<file path="src/rtl/pop_pulse_sequencer_if.sv">
// Control/status bundle for the POP pulse sequencer: start/stop/length inputs,
// gate and status outputs. The sequencer uses the slave view.
interface pop_pulse_sequencer_if #(
    parameter int CNT_W = 16,
    parameter int CYC_W = 16
);
    logic             start;
    logic             stop;
    logic             continuous;
    logic [CNT_W-1:0] pump_len;
    logic [CNT_W-1:0] dark_len;
    logic [CNT_W-1:0] probe_len;
    logic [CNT_W-1:0] gap_len;
    logic             pump_gate;
    logic             probe_gate;
    logic             cycle_sync;
    logic             busy;
    logic             done;
    logic [CYC_W-1:0] cycle_count;

    modport master (
        output start, stop, continuous, pump_len, dark_len, probe_len, gap_len,
        input  pump_gate, probe_gate, cycle_sync, busy, done, cycle_count
    );

    modport slave (
        input  start, stop, continuous, pump_len, dark_len, probe_len, gap_len,
        output pump_gate, probe_gate, cycle_sync, busy, done, cycle_count
    );
endinterface

</file>
<file path="src/rtl/pop_pulse_sequencer.sv">
// Pulsed-optical-pumping timing sequencer: PUMP -> DARK -> PROBE -> GAP with
// programmable phase lengths, single-shot/continuous modes, abort and cycle count.
module pop_pulse_sequencer #(
    parameter int CNT_W = 16,
    parameter int CYC_W = 16
) (
    input  logic                  clk_2M5,
    input  logic                  rst_n,
    pop_pulse_sequencer_if.slave  seq
);
    typedef enum logic [2:0] {
        S_IDLE,
        S_PUMP,
        S_DARK,
        S_PROBE,
        S_GAP
    } state_t;

    state_t           state;
    logic [CNT_W-1:0] cnt;
    logic [CNT_W-1:0] pump_q, dark_q, probe_q, gap_q;
    logic             pump_gate_q, probe_gate_q, cycle_sync_q, busy_q, done_q;
    logic [CYC_W-1:0] cycle_count_q;

    state_t           after;     // next nonzero phase within the running cycle
    state_t           first_in;  // first nonzero phase of the live length inputs
    state_t           tgt;
    logic [CNT_W-1:0] tgt_len;
    logic             use_in;

    function automatic logic [CNT_W-1:0] phase_len(
        input state_t ph,
        input logic [CNT_W-1:0] p, d, r, g
    );
        case (ph)
            S_PUMP:  return p;
            S_DARK:  return d;
            S_PROBE: return r;
            S_GAP:   return g;
            default: return '0;
        endcase
    endfunction

    always_comb begin
        after = S_IDLE;
        case (state)
            S_PUMP: begin
                if (dark_q != '0)       after = S_DARK;
                else if (probe_q != '0) after = S_PROBE;
                else if (gap_q != '0)   after = S_GAP;
            end
            S_DARK: begin
                if (probe_q != '0)      after = S_PROBE;
                else if (gap_q != '0)   after = S_GAP;
            end
            S_PROBE: begin
                if (gap_q != '0)        after = S_GAP;
            end
            default: after = S_IDLE;
        endcase

        first_in = S_IDLE;
        if (seq.pump_len != '0)       first_in = S_PUMP;
        else if (seq.dark_len != '0)  first_in = S_DARK;
        else if (seq.probe_len != '0) first_in = S_PROBE;
        else if (seq.gap_len != '0)   first_in = S_GAP;

        // A new cycle (from IDLE or after the last phase) draws on the inputs,
        // a phase change inside a cycle draws on the latched lengths.
        use_in  = (state == S_IDLE) || (after == S_IDLE);
        tgt     = use_in ? first_in : after;
        tgt_len = use_in ? phase_len(tgt, seq.pump_len, seq.dark_len, seq.probe_len, seq.gap_len)
                         : phase_len(tgt, pump_q, dark_q, probe_q, gap_q);
    end

    always_ff @(posedge clk_2M5 or negedge rst_n) begin
        if (!rst_n) begin
            state         <= S_IDLE;
            cnt           <= '0;
            pump_q        <= '0;
            dark_q        <= '0;
            probe_q       <= '0;
            gap_q         <= '0;
            pump_gate_q   <= 1'b0;
            probe_gate_q  <= 1'b0;
            cycle_sync_q  <= 1'b0;
            busy_q        <= 1'b0;
            done_q        <= 1'b0;
            cycle_count_q <= '0;
        end else begin
            cycle_sync_q <= 1'b0;
            done_q       <= 1'b0;
            if (state == S_IDLE) begin
                if (seq.start && !seq.stop && (first_in != S_IDLE)) begin
                    state         <= tgt;
                    cnt           <= tgt_len - 1'b1;
                    pump_q        <= seq.pump_len;
                    dark_q        <= seq.dark_len;
                    probe_q       <= seq.probe_len;
                    gap_q         <= seq.gap_len;
                    cycle_count_q <= '0;
                    pump_gate_q   <= (tgt == S_PUMP);
                    probe_gate_q  <= (tgt == S_PROBE);
                    busy_q        <= 1'b1;
                    cycle_sync_q  <= 1'b1;
                end
            end else if (seq.stop) begin
                state        <= S_IDLE;
                pump_gate_q  <= 1'b0;
                probe_gate_q <= 1'b0;
                busy_q       <= 1'b0;
            end else if (cnt != '0) begin
                cnt <= cnt - 1'b1;
            end else if (after != S_IDLE) begin
                state        <= tgt;
                cnt          <= tgt_len - 1'b1;
                pump_gate_q  <= (tgt == S_PUMP);
                probe_gate_q <= (tgt == S_PROBE);
            end else begin
                if (cycle_count_q != '1)
                    cycle_count_q <= cycle_count_q + 1'b1;
                if (seq.continuous && (first_in != S_IDLE)) begin
                    state        <= tgt;
                    cnt          <= tgt_len - 1'b1;
                    pump_q       <= seq.pump_len;
                    dark_q       <= seq.dark_len;
                    probe_q      <= seq.probe_len;
                    gap_q        <= seq.gap_len;
                    pump_gate_q  <= (tgt == S_PUMP);
                    probe_gate_q <= (tgt == S_PROBE);
                    cycle_sync_q <= 1'b1;
                end else begin
                    state        <= S_IDLE;
                    pump_gate_q  <= 1'b0;
                    probe_gate_q <= 1'b0;
                    busy_q       <= 1'b0;
                    done_q       <= 1'b1;
                end
            end
        end
    end

    assign seq.pump_gate   = pump_gate_q;
    assign seq.probe_gate  = probe_gate_q;
    assign seq.cycle_sync  = cycle_sync_q;
    assign seq.busy        = busy_q;
    assign seq.done        = done_q;
    assign seq.cycle_count = cycle_count_q;
endmodule

</file>
<file path="src/flat_wrapper.sv">
// flat-port wrapper written by rule: the top's interface ports become plain ports
module pop_pulse_sequencer_flat 
#(
    parameter int CNT_W = 16,
    parameter int CYC_W = 16
)
  (clk_2M5, rst_n, seq_start, seq_stop, seq_continuous, seq_pump_len, seq_dark_len, seq_probe_len, seq_gap_len, seq_pump_gate, seq_probe_gate, seq_cycle_sync, seq_busy, seq_done, seq_cycle_count);
  pop_pulse_sequencer_if #(.CNT_W(CNT_W), .CYC_W(CYC_W)) seq_i ();
  input  logic clk_2M5;
  input  logic rst_n;
  input wire logic [$bits(seq_i.start)-1:0] seq_start;
  input wire logic [$bits(seq_i.stop)-1:0] seq_stop;
  input wire logic [$bits(seq_i.continuous)-1:0] seq_continuous;
  input wire logic [$bits(seq_i.pump_len)-1:0] seq_pump_len;
  input wire logic [$bits(seq_i.dark_len)-1:0] seq_dark_len;
  input wire logic [$bits(seq_i.probe_len)-1:0] seq_probe_len;
  input wire logic [$bits(seq_i.gap_len)-1:0] seq_gap_len;
  output wire logic [$bits(seq_i.pump_gate)-1:0] seq_pump_gate;
  output wire logic [$bits(seq_i.probe_gate)-1:0] seq_probe_gate;
  output wire logic [$bits(seq_i.cycle_sync)-1:0] seq_cycle_sync;
  output wire logic [$bits(seq_i.busy)-1:0] seq_busy;
  output wire logic [$bits(seq_i.done)-1:0] seq_done;
  output wire logic [$bits(seq_i.cycle_count)-1:0] seq_cycle_count;
  assign seq_i.start = seq_start;
  assign seq_i.stop = seq_stop;
  assign seq_i.continuous = seq_continuous;
  assign seq_i.pump_len = seq_pump_len;
  assign seq_i.dark_len = seq_dark_len;
  assign seq_i.probe_len = seq_probe_len;
  assign seq_i.gap_len = seq_gap_len;
  assign seq_pump_gate = seq_i.pump_gate;
  assign seq_probe_gate = seq_i.probe_gate;
  assign seq_cycle_sync = seq_i.cycle_sync;
  assign seq_busy = seq_i.busy;
  assign seq_done = seq_i.done;
  assign seq_cycle_count = seq_i.cycle_count;
  pop_pulse_sequencer #(.CNT_W(CNT_W), .CYC_W(CYC_W)) u_core (.clk_2M5(clk_2M5), .rst_n(rst_n), .seq(seq_i));
endmodule
</file>
<file path="config.mk">
export PLATFORM = asap7
export DESIGN_NAME = pop_pulse_sequencer_flat
export DESIGN_NICKNAME = d
export VERILOG_FILES = /design/src/rtl/pop_pulse_sequencer_if.sv /design/src/rtl/pop_pulse_sequencer.sv /design/src/flat_wrapper.sv
export SDC_FILE = /design/constraint.sdc
export NUM_CORES = 1
export LEC_CHECK = 0
export ABC_AREA = 1
export BUFFER_PORTS_ARGS = -buffer_cell BUFx2_ASAP7_75t_R
export CAP_MARGIN = 20
export CORE_MARGIN = 2
export CORE_UTILIZATION = 30
export CORNER = TC
export CTS_CLUSTER_DIAMETER = 20
export DETAILED_ROUTE_END_ITERATION = 8
export SYNTH_ARGS = -nofsm -noshare
export SYNTH_HDL_FRONTEND = slang
export SYNTH_SLANG_ARGS = --single-unit
</file>
<file path="constraint.sdc">
# times in ps, capacitances in fF
create_clock -name clk_2M5 -period 590 [get_ports clk_2M5]
set_input_delay 29.5 -clock clk_2M5 [delete_from_list [all_inputs] [get_ports clk_2M5]]
set_output_delay 29.5 -clock clk_2M5 [all_outputs]
set_load 1 [all_outputs]
</file>
==> results of run 1 <==
logic make-up after synthesis:
kind of cell    count (synthesis)  synth area share [%]
compound gates                233                 21.72
xor+xnor                       18                 2.484
buf+inv                       168                 8.318
flops                          95                 30.99
other cells                     1               0.03764
simple gates                  422                 36.46
Yosys cell counts, types with 10 or more instances:
master       instances
OAI21x1             54
NAND3x1             44
DFFASRHQNx1         95
OAI22x1             19
NAND2x1            147
AOI21x1             25
OA21x2              48
NOR2x1             120
AO21x2              18
BUFx3               10
AND3x1              30
BUFx2               16
AO21x1              58
INVx1              125
OR4x1               18
AND2x2              17
XOR2x2              16
placed cells by master (no fill, tap or decap), drive strengths merged:
master / count
AND2: 18
AND3: 31
AND4: 3
AO21: 76
AO22: 3
AO221: 1
AO32: 4
AOI21: 25
AOI22: 3
BUF: 206
DFFASRHQN: 95
INV: 135
NAND2: 155
NAND3: 46
NOR2: 127
NOR3: 8
OA21: 48
OAI21: 54
OAI22: 19
OR2: 7
OR3: 9
OR4: 18
TIEHI: 95
XNOR2: 2
XOR2: 16
sequential cells by signal (all words and copies together) (netlist names):
signal	cells
u_core.seq.probe_gate	1
u_core.cnt	16
u_core.seq.done	1
u_core.seq.busy	1
u_core.seq.pump_gate	1
u_core.dark_q	16
u_core.seq.cycle_sync	1
u_core.state	3
u_core.gap_q	16
u_core.pump_q	7
u_core.probe_q	16
u_core.seq.cycle_count	16
worst min-delay path, delay by kind of cell:
family	cells	cell delay, ps
compound gates	1	25
buf+inv	2	37
path summary, 6_finish.rpt:
path,startpoint,endpoint,slack (ps),depth (start not counted)
hold reg to reg,u_core.seq.cycle_count[12],u_core.seq.cycle_count[12],56,1
max in group asynchronous,rst_n,u_core.cnt[13],439,3
hold / removal,seq_dark_len[7],u_core.dark_q[7],4,3
min in group asynchronous,rst_n,u_core.gap_q[2],5,2
setup / recovery,u_core.cnt[0],u_core.gap_q[1],32,20
setup reg to reg,u_core.cnt[0],u_core.gap_q[1],32,20
metal layers:
layer	track usage, %	share of wire [%]	wire, um
M2	14.84	40	1201
M4	2.155	8.9	267
M3	12.80	48	1439
M7	0	0	0
M6	0	0	0
M5	1.639	3.5	104
report_power, final:
| group | switching [uW] | internal, uW |
|---|---|---|
| clock | 71.4 | 34.8 |
| combinational | 860 | 564 |
| sequential | 99.1 | 310 |
| total | 1030 | 909 |
metrics by stage:
stage / instance area [um^2] / instances
2_1_floorplan: 120.3 / 1031
3_3_place_gp: 130.1 / 1254
3_5_place_dp: 130.1 / 1254
4_1_cts: 137.3 / 1348
5_1_grt: 137.3 / 1348
6_report: 137.3 / 1348
timing repair:
item / 4_1_cts / 5_1_grt
endpoints found under the hold margin: 105 / 0
hold buffers: 78 / 0
setup buffers: 0 / 0
final cells by class:
type | instances | area [um^2] | share of cell area [%]
Tap cell | 144 | 4.199 | 3.059
Sequential cell | 95 | 36.01 | 26.23
Clock buffer | 11 | 1.064 | 0.7753
Multi-Input combinational cell | 673 | 70.49 | 51.35
Timing Repair Buffer | 195 | 15.10 | 11.00
Inverter | 130 | 5.847 | 4.259
Clock inverter | 5 | 0.4082 | 0.2974
Tie cell | 95 | 4.155 | 3.027
==> metrics.txt, run 1 <==
CP Launch Type=register; fin crit period=557.6 ps; count of input and output buffers=89; Horiz. Die Dim=between 20 and 25 um; CTS max path bufs=2; share of layout cells above drive strength 1=between 20 and 30%; Fin Clk Skew=6.366 ps; Total Power=roughly 1900 uW; First-pass DRT Iterations=4; RSZ-0062 raised after global routing=no; Fin. Hold Viols=0; top-area cell type share of the netlist area=30.99%; core area=between 300 and 400 um^2; CP endpoint kind=register; Crit Path Category=reg -> reg; Synth area leaders=DFFASRHQNx1 (31%), NAND2x1 (11%), NOR2x1 (9.0%); CTS tree=built; later-pin clock latency in the skew report=roughly 71 ps; setup_tns=0 ps; Async SR Flop Fraction=100.0%; Yosys Warn Count=1; Max stage delay on crit path=82 ps; pre-CTS WS=40.42 ps; # clock sinks=95; Slew Viols, Final=0; Die Area=560.8 um^2; first-pass GRT wire length=~4600 um; WP buf/inv=3; initial DRC count=164; type of the worst min-delay path=in -> reg; power per cell area=around 14000 nW/um^2; WHS=~4.0 ps; worst-margin pin slew=approximately 210 ps; Starting Density=between 30% and 40%; GRT overflow=0; Peak VDD IR=~3300 uV; Layout area overhead=18.13%; Antenna Violating Nets Remaining=0; CTS buffer count=9; worst setup margin=approximately 32 ps; slowest CP cell=DFFASRHQNx1; setup violators final=0; n_diodes=0; Max-Cap Viols=0; status=finished clean; fmax=approximately 1800 MHz; root buffer cell=BUFx4; CP Cell Sequence=NAND2x1, OR2x2, NOR2x1, AND2x4, NAND2x2, NOR2x2, NAND2x2, NOR2x2, NAND2x2, NOR2x1, AND3x2, NAND3x2, NOR2x2, NOR2x2, INVx4, NAND2x2, INVx3, NAND2x2, BUFx6f, AO21x2; share of the yosys chip area belonging to registers=30.99%; Main synth FF type=DFFASRHQNx1; post-cts resize count=0; # IOs=90; # H-tree levels=3; Synth cell types=39; Syn Std Cell Area=roughly 120 um^2; Critical Path Fanout Max=26; Seq cells post-synth=between 90 and 100; largest net degree at the start of global routing=just over 60; CP top delay family=simple AND/OR/NAND/NOR gates; post-synth top area cell=DFFASRHQNx1; number of placement rows=slightly above 70; Slew headroom=around a third; DRC Markers=0; most used cell, CP=NAND2x2; via count=9017; CP Data Arrival Time=612 ps; Worst-path clk slew=roughly 32 ps; fin crit share=around 95%; final wirelength=about 3000 um; Die Span Y=between 20 and 25 um; Overall Global Routing Usage=under 10%; DR WL/cell=roughly 2.2 um; final net count=around 1300; number of global-route vias before repair=between 8000 and 9000; syn_area_per_cell=roughly 0.12 um^2; Final Util=36.03%; Filler Cell Count=between 1500 and 2000; hpwl dp=2371 um; Synth Instances=between 900 and 1000; DR vias/cell=roughly 6.7; RePlAce Congestion=approximately 0.60; Lkg Pwr=0.09208 uW; Worst EP required=644 ps
Note: power is estimated with default switching activity, not from simulation.
==> run 2: changes to the inputs <==
--- a/config.mk
+++ b/config.mk
@@ -5,7 +5,6 @@
 export SDC_FILE = /design/constraint.sdc
 export NUM_CORES = 1
 export LEC_CHECK = 0
-export ABC_AREA = 1
 export BUFFER_PORTS_ARGS = -buffer_cell BUFx2_ASAP7_75t_R
 export CAP_MARGIN = 20
 export CORE_MARGIN = 2
==> constraint.sdc (replaced) <==
# times in ps, capacitances in fF
create_clock -name clk_2M5 -period 700 [get_ports clk_2M5]
set_input_delay 35 -clock clk_2M5 [delete_from_list [all_inputs] [get_ports clk_2M5]]
set_output_delay 35 -clock clk_2M5 [all_outputs]
set_load 1 [all_outputs]
==> run 2 against run 1 <==
Compared with the run above:
- non-clock buffer count fell by 41
- register-to-register slack improved by 67 ps
- via count fell by 16%
- critical path depth fell by 8
- total power fell by 44%
- core utilization rose by 0.80 points
- clock-buffer cell count rose by 4
- flip-flop and latch count fell by 7
- worst setup slack improved by 67 ps
- synthesized cell count fell by 30%
==> metrics.txt, run 2 <==
final wirelength=2558 um (-15%); worst-margin pin slew=178.4 ps (-29.32 ps); most common cell after layout, fill and taps aside=BUFx2; Slew Viols, Final=0 (unchanged); DRC Markers=0 (unchanged); RePlAce Congestion=0.6256 (+4.5%); M4 WL=280 um (+4.9%); top-area cell type share of the netlist area=37.39% (+6.4 points); Max-Cap Viols=0 (unchanged); n_diodes=0 (unchanged); Slew headroom=44.24% (+9.2 points); DR vias/cell=7.528 (+13%); RSZ-0062 raised after global routing=no; Main synth FF type=DFFASRHQNx1; Worst EP required=761 ps (+117 ps); setup violators final=0 (unchanged); DR WL/cell=2.540 um (+14%); via count=7581 (-16%); number of placement rows=63 (-13%); # IOs=90 (unchanged); first-pass GRT wire length=3880 um (-15%); core area=292.1 um^2 (-23%); setup bufs post-CTS=0 (unchanged); Syn Std Cell Area=89.23 um^2 (-23%); worst setup margin=99.12 ps (+66.77 ps); share of the yosys chip area belonging to registers=37.39% (+6.4 points); synth cell count leaders=DFFASRHQNx1 (88), AO21x1 (85), NOR2x1 (63), INVx1 (54), OA21x2 (34); hold_buf cts=53 (-32%); count of input and output buffers=89 (unchanged); top-count cell post-synth=DFFASRHQNx1; initial DRC count=274 (+67%); CP Data Arrival Time=662 ps (+51 ps); final net count=945 (-25%); largest net degree at the start of global routing=50 (-18%); First-pass DRT Iterations=4 (unchanged); fin crit share=85.84% (-8.7 points); CP Cell Sequence=AND3x1, AND5x1, AND5x1, AND3x1, AND2x2, AND3x1, OR2x2, AND3x1, AO21x2, BUFx6f, NOR2x1, AO21x1; GRT overflow=0 (unchanged); power per cell area=10020 nW/um^2 (-29%); Lkg Pwr=0.07102 uW (-23%); # H-tree levels=3 (unchanged); CP endpoint kind=register; Synth area leaders=DFFASRHQNx1 (37%), AO21x1 (8.3%), NOR2x1 (6.2%); post-synth top area cell=DFFASRHQNx1; number of global-route vias before repair=6675 (-18%); Peak VDD IR=2375 uV (-28%); status=finished clean; WP buf/inv=1 (-2); Seq cells post-synth=88 (-7.4%); Synth Instances=659 (-30%); CTS buffer count=9 (unchanged); Routed M3 length=1184 um (-18%); post-cts resize count=0 (unchanged); Die Span Y=21.25 um (-10%); M2 wire length=1012 um (-16%); Worst-path clk slew=26 ps (-6 ps); Filler Cell Count=1475 (-23%); root buffer cell=BUFx4; Crit Path Category=reg -> reg; Layout area overhead=20.54%; most used cell, CP=AND3x1; most frequent cells in the layout=BUFx2 (143), DFFASRHQNx1 (88), TIEHIx1 (88); setup_tns=0 ps (unchanged); register area=33.36 um^2 (-7.4%); slowest CP cell=DFFASRHQNx1; Fin. Hold Viols=0 (unchanged); fin crit period=600.9 ps (+43.23 ps); Async SR Flop Fraction=100.0% (unchanged); share of layout cells above drive strength 1=31.56% (+3.1 points); Antenna Violating Nets Remaining=0 (unchanged); Die Area=451.4 um^2 (-20%); CTS max path bufs=2 (unchanged); Yosys Warn Count=1 (unchanged); CP top delay family=simple AND/OR/NAND/NOR gates; r2r setup slk=99 ps (+67 ps); type of the worst min-delay path=in -> reg; Synth cell types=41 (+5.1%); later-pin clock latency in the skew report=69 ps (-2 ps); CP Launch Type=register; syn_area_per_cell=0.1354 um^2 (+9.2%); Horiz. Die Dim=21.25 um (-10%); pre-CTS WS=105.0 ps (+64.54 ps); hpwl dp=1987 um (-16%); fmax=1664 MHz (-7.2%); Max stage delay on crit path=77 ps (-5 ps); Critical Path Fanout Max=26 (unchanged); Starting Density=30.55% (+0.050 points); Multi-input gate area=50.77 um^2 (-28%); Fin Clk Skew=5.935 ps (-0.4308 ps); # clock sinks=88 (-7.4%); CTS tree=built; Overall Global Routing Usage=6.700% (+0.24 points)
run 2: tightest hold or removal path, cell delays in order:
cell    delay [ps]
BUFx2           15
BUFx2           19
AO21x1          20
run 2: per-layer routing:
metal / vias up / GRT usage (%) / share of wire (%)
M1: 2774 / - / -
M2: 4161 / 16.41 / 40
M3: 571 / 12.59 / 46
M4: 75 / 1.933 / 11
M5: 0 / 1.778 / 3.2
M6: 0 / 0 / 0
M7: - / 0 / 0
run 2: final timing paths:
path                                            start                    end  cells past startpoint
max in group asynchronous                       rst_n     u_core.probe_q[15]                      4
worst min register to register  u_core.seq.probe_gate  u_core.seq.probe_gate                      1
min in group asynchronous                       rst_n          u_core.cnt[0]                      3
worst max register to register          u_core.cnt[0]     u_core.probe_q[15]                     12
worst min-delay path                   seq_gap_len[5]        u_core.gap_q[5]                      3
worst max-delay path                    u_core.cnt[0]     u_core.probe_q[15]                     12
run 2: cell type report:
class	count	share of cell area (%)
multi-input cells	481	47.20
well taps	126	3.416
clock inverters	1	0.06778
flip-flops and latches	88	31.02
inverters	54	2.196
clock buffers	15	1.694
tie cells	88	3.579
repair buffers	154	10.83
run 2: per-stage QoR:
stage          instances  utilization [%]  hold slack [ps]  area (um^2)  power, uW
4_1_cts             1007            36.82            1.957        107.6       1078
5_1_grt             1007            36.82            1.113        107.6       1121
2_1_floorplan        746                -            13.84        93.04      881.3
6_report            1007            36.82            5.094        107.6       1078
3_3_place_gp         938            34.85            60.66        101.8      974.1
3_5_place_dp         938            34.85            61.54        101.8      975.8
run 2: logic make-up (layout without fill, tap and decap cells):
| group | count (synthesis) | in the layout | share of synthesized area (%) |
|---|---|---|---|
| AOI/OAI and AO/OA | 247 | 247 | 31.60 |
| and+or+nand+nor | 225 | 225 | 23.61 |
| buffers and inverters | 89 | 224 | 5.686 |
| DFF | 88 | 88 | 37.39 |
| xor gates and xnor gates | 9 | 9 | 1.667 |
| other | 1 | 88 | 0.04902 |
run 2: power breakdown:
part           leakage (uW)  total (uW)  switching [uW]  internal (uW)
Clock               0.00238        98.1            50.2           47.9
Combinational        0.0538         656             342            314
Sequential           0.0148         323            84.7            239
Total                0.0710        1080             476            601
==> run 3: changes to the inputs <==
--- a/config.mk
+++ b/config.mk
@@ -12,6 +12,8 @@
 export CORNER = TC
 export CTS_CLUSTER_DIAMETER = 20
 export DETAILED_ROUTE_END_ITERATION = 8
+export GPL_ROUTABILITY_DRIVEN = 0
+export GPL_TIMING_DRIVEN = 0
 export SYNTH_ARGS = -nofsm -noshare
 export SYNTH_HDL_FRONTEND = slang
 export SYNTH_SLANG_ARGS = --single-unit
==> run 3 against run 2 <==
Compared with the run above:
- total power up 1.5%
- largest power group unchanged
- routed wire length up 4.3%
- critical endpoint is now u_core.probe_q[12]
- non-clock buffer count increased by 27
- cell count up 2.6%
==> metrics.txt, run 3 (synthesis gave the netlist of run 2 again) <==
CP top delay family=simple AND/OR/NAND/NOR gates; instance count on the critical path=14 (+2); WP buf/inv=4 (+3); most frequent cells in the layout=BUFx2 (178), DFFASRHQNx1 (88), TIEHIx1 (88); Max stage delay on crit path=76 ps (about the same); Fin. Hold Viols=0 (unchanged); # clock sinks=88 (unchanged); status=finished clean; First-pass DRT Iterations=4 (unchanged); root buffer cell=BUFx4; CP Data Arrival Time=664 ps (+2 ps); CTS tree=built; CTS max path bufs=2 (unchanged); core area=292.1 um^2 (unchanged); Slew Viols, Final=0 (unchanged); DRC Markers=0 (unchanged); power per cell area=9996 nW/um^2 (-0.23%); register area=33.36 um^2 (unchanged); CTS buffer count=9 (unchanged); slowest CP cell=DFFASRHQNx1; Horiz. Die Dim=21.25 um (unchanged); Starting Density=30.55% (unchanged); Overall Global Routing Usage=6.930% (+0.23 points); Filler Cell Count=1523 (+3.3%); pre-CTS WS=100.2 ps (-4.762 ps); Peak VDD IR=2947 uV (+24%); Worst EP required=750 ps (-11 ps); final net count=972 (+2.9%); hpwl dp=2091 um (+5.3%); CP endpoint kind=register; GRT overflow=0 (unchanged); fmax=1629 MHz (-2.1%); later-pin clock latency in the skew report=69 ps (about the same); Die Span Y=21.25 um (unchanged); most used cell, CP=BUFx2; Worst-path clk slew=29 ps (+3 ps); # IOs=90 (unchanged); fin crit period=613.9 ps (+12.99 ps); most common cell after layout, fill and taps aside=BUFx2; Antenna Violating Nets Remaining=0 (unchanged); CP Cell Sequence=AND4x1, AND5x1, NAND2x2, OAI21x1, AND3x1, BUFx2, BUFx2, NOR2x1, AND3x1, AO21x1, BUFx2, BUFx2, NOR2x1, AO21x1; Fin Clk Skew=5.863 ps (-0.07210 ps); CP Launch Type=register; number of global-route vias before repair=6760 (+1.3%); setup bufs post-CTS=0 (unchanged); largest net degree at the start of global routing=37 (-26%); share of layout cells above drive strength 1=33.41% (+1.9 points); Crit Path Category=reg -> reg; worst-margin pin slew=99.00 ps (-79.43 ps); DR WL/cell=2.582 um (+1.6%); final wirelength=2667 um (+4.3%); # H-tree levels=3 (unchanged); Layout area overhead=22.58%; setup_tns=0 ps (unchanged); count of input and output buffers=89 (unchanged); via count=7805 (+3.0%); worst setup margin=86.13 ps (-12.99 ps); n_diodes=0 (unchanged); number of placement rows=63 (unchanged); post-cts resize count=0 (unchanged); worst r2r path cells=14 (+2); type of the worst min-delay path=in -> reg; Lkg Pwr=0.07298 uW (+2.8%); Multi-input gate area=50.75 um^2 (about the same); Slew headroom=69.06% (+25 points); Hold Crit Depth=3 (unchanged); Max-Cap Viols=0 (unchanged); fin crit share=87.70% (+1.9 points); Die Area=451.4 um^2 (unchanged); RSZ-0062 raised after global routing=no; first-pass GRT wire length=3958 um (+2.0%); initial DRC count=272 (-0.73%); Critical Path Fanout Max=10 (-62%); DR vias/cell=7.556 (+0.36%); setup violators final=0 (unchanged)
-- run 3: routing by layer --
| metal | wire (um) | track usage (%) |
|---|---|---|
| M7 | 0 | 0 |
| M6 | 0 | 0 |
| M5 | 78 | 1.883 |
| M4 | 278 | 1.899 |
| M3 | 1263 | 13.57 |
| M2 | 1046 | 16.37 |
-- run 3: area by class of cell --
type | count | area share (%)
multi-input combinational | 481 | 46.40
sequential | 88 | 30.50
timing repair buffer | 146 | 10.20
tie | 88 | 3.519
tap | 126 | 3.359
buffer | 35 | 2.479
inverter | 54 | 2.159
clock buffer | 13 | 1.226
clock inverter | 2 | 0.1600
-- run 3: timing repair --
| action | 4_1_cts | 5_1_grt |
|---|---|---|
| hold buffers | 53 | 2 |
| endpoints found under the setup margin | 0 | 0 |
| endpoints found under the hold margin | 69 | 2 |
-- run 3: power by group --
group	internal (uW)	switching (uW)	leakage, uW	total (uW)
registers	239	79.8	0.0148	318
logic	328	359	0.0563	687
clock network	34.7	52.8	0.00179	87.5
total	602	492	0.0730	1090
-- run 3: worst paths after layout --
kind | end | from | slack (ps)
setup / recovery | u_core.probe_q[12] | u_core.probe_q[9] | 86
hold / removal | u_core.dark_q[8] | seq_dark_len[8] | 4
setup reg to reg | u_core.probe_q[12] | u_core.probe_q[9] | 86
hold reg to reg | u_core.seq.probe_gate | u_core.seq.probe_gate | 57
max in group asynchronous | u_core.probe_q[13] | rst_n | 636
min in group asynchronous | u_core.cnt[7] | rst_n | 11
-- run 3: metrics by stage --
stage / util (%) / hold slack (ps) / power (uW) / instances / instance area, um^2
floorplan: - / 13.84 / 881.3 / 746 / 93.04
global placement: 35.33 / 58.69 / 996.6 / 961 / 103.2
detailed placement: 35.55 / 45.70 / 999.6 / 963 / 103.9
CTS: 37.40 / 0.3832 / 1092 / 1031 / 109.2
global route: 37.45 / 0.04052 / 1135 / 1033 / 109.4
finish: 37.45 / 4.201 / 1093 / 1033 / 109.4
-- run 3: worst min-delay path, delay by kind of cell --
family	cells	cell delay, ps
AO/OA/AOI/OAI	1	21
buffers and inverters	2	35
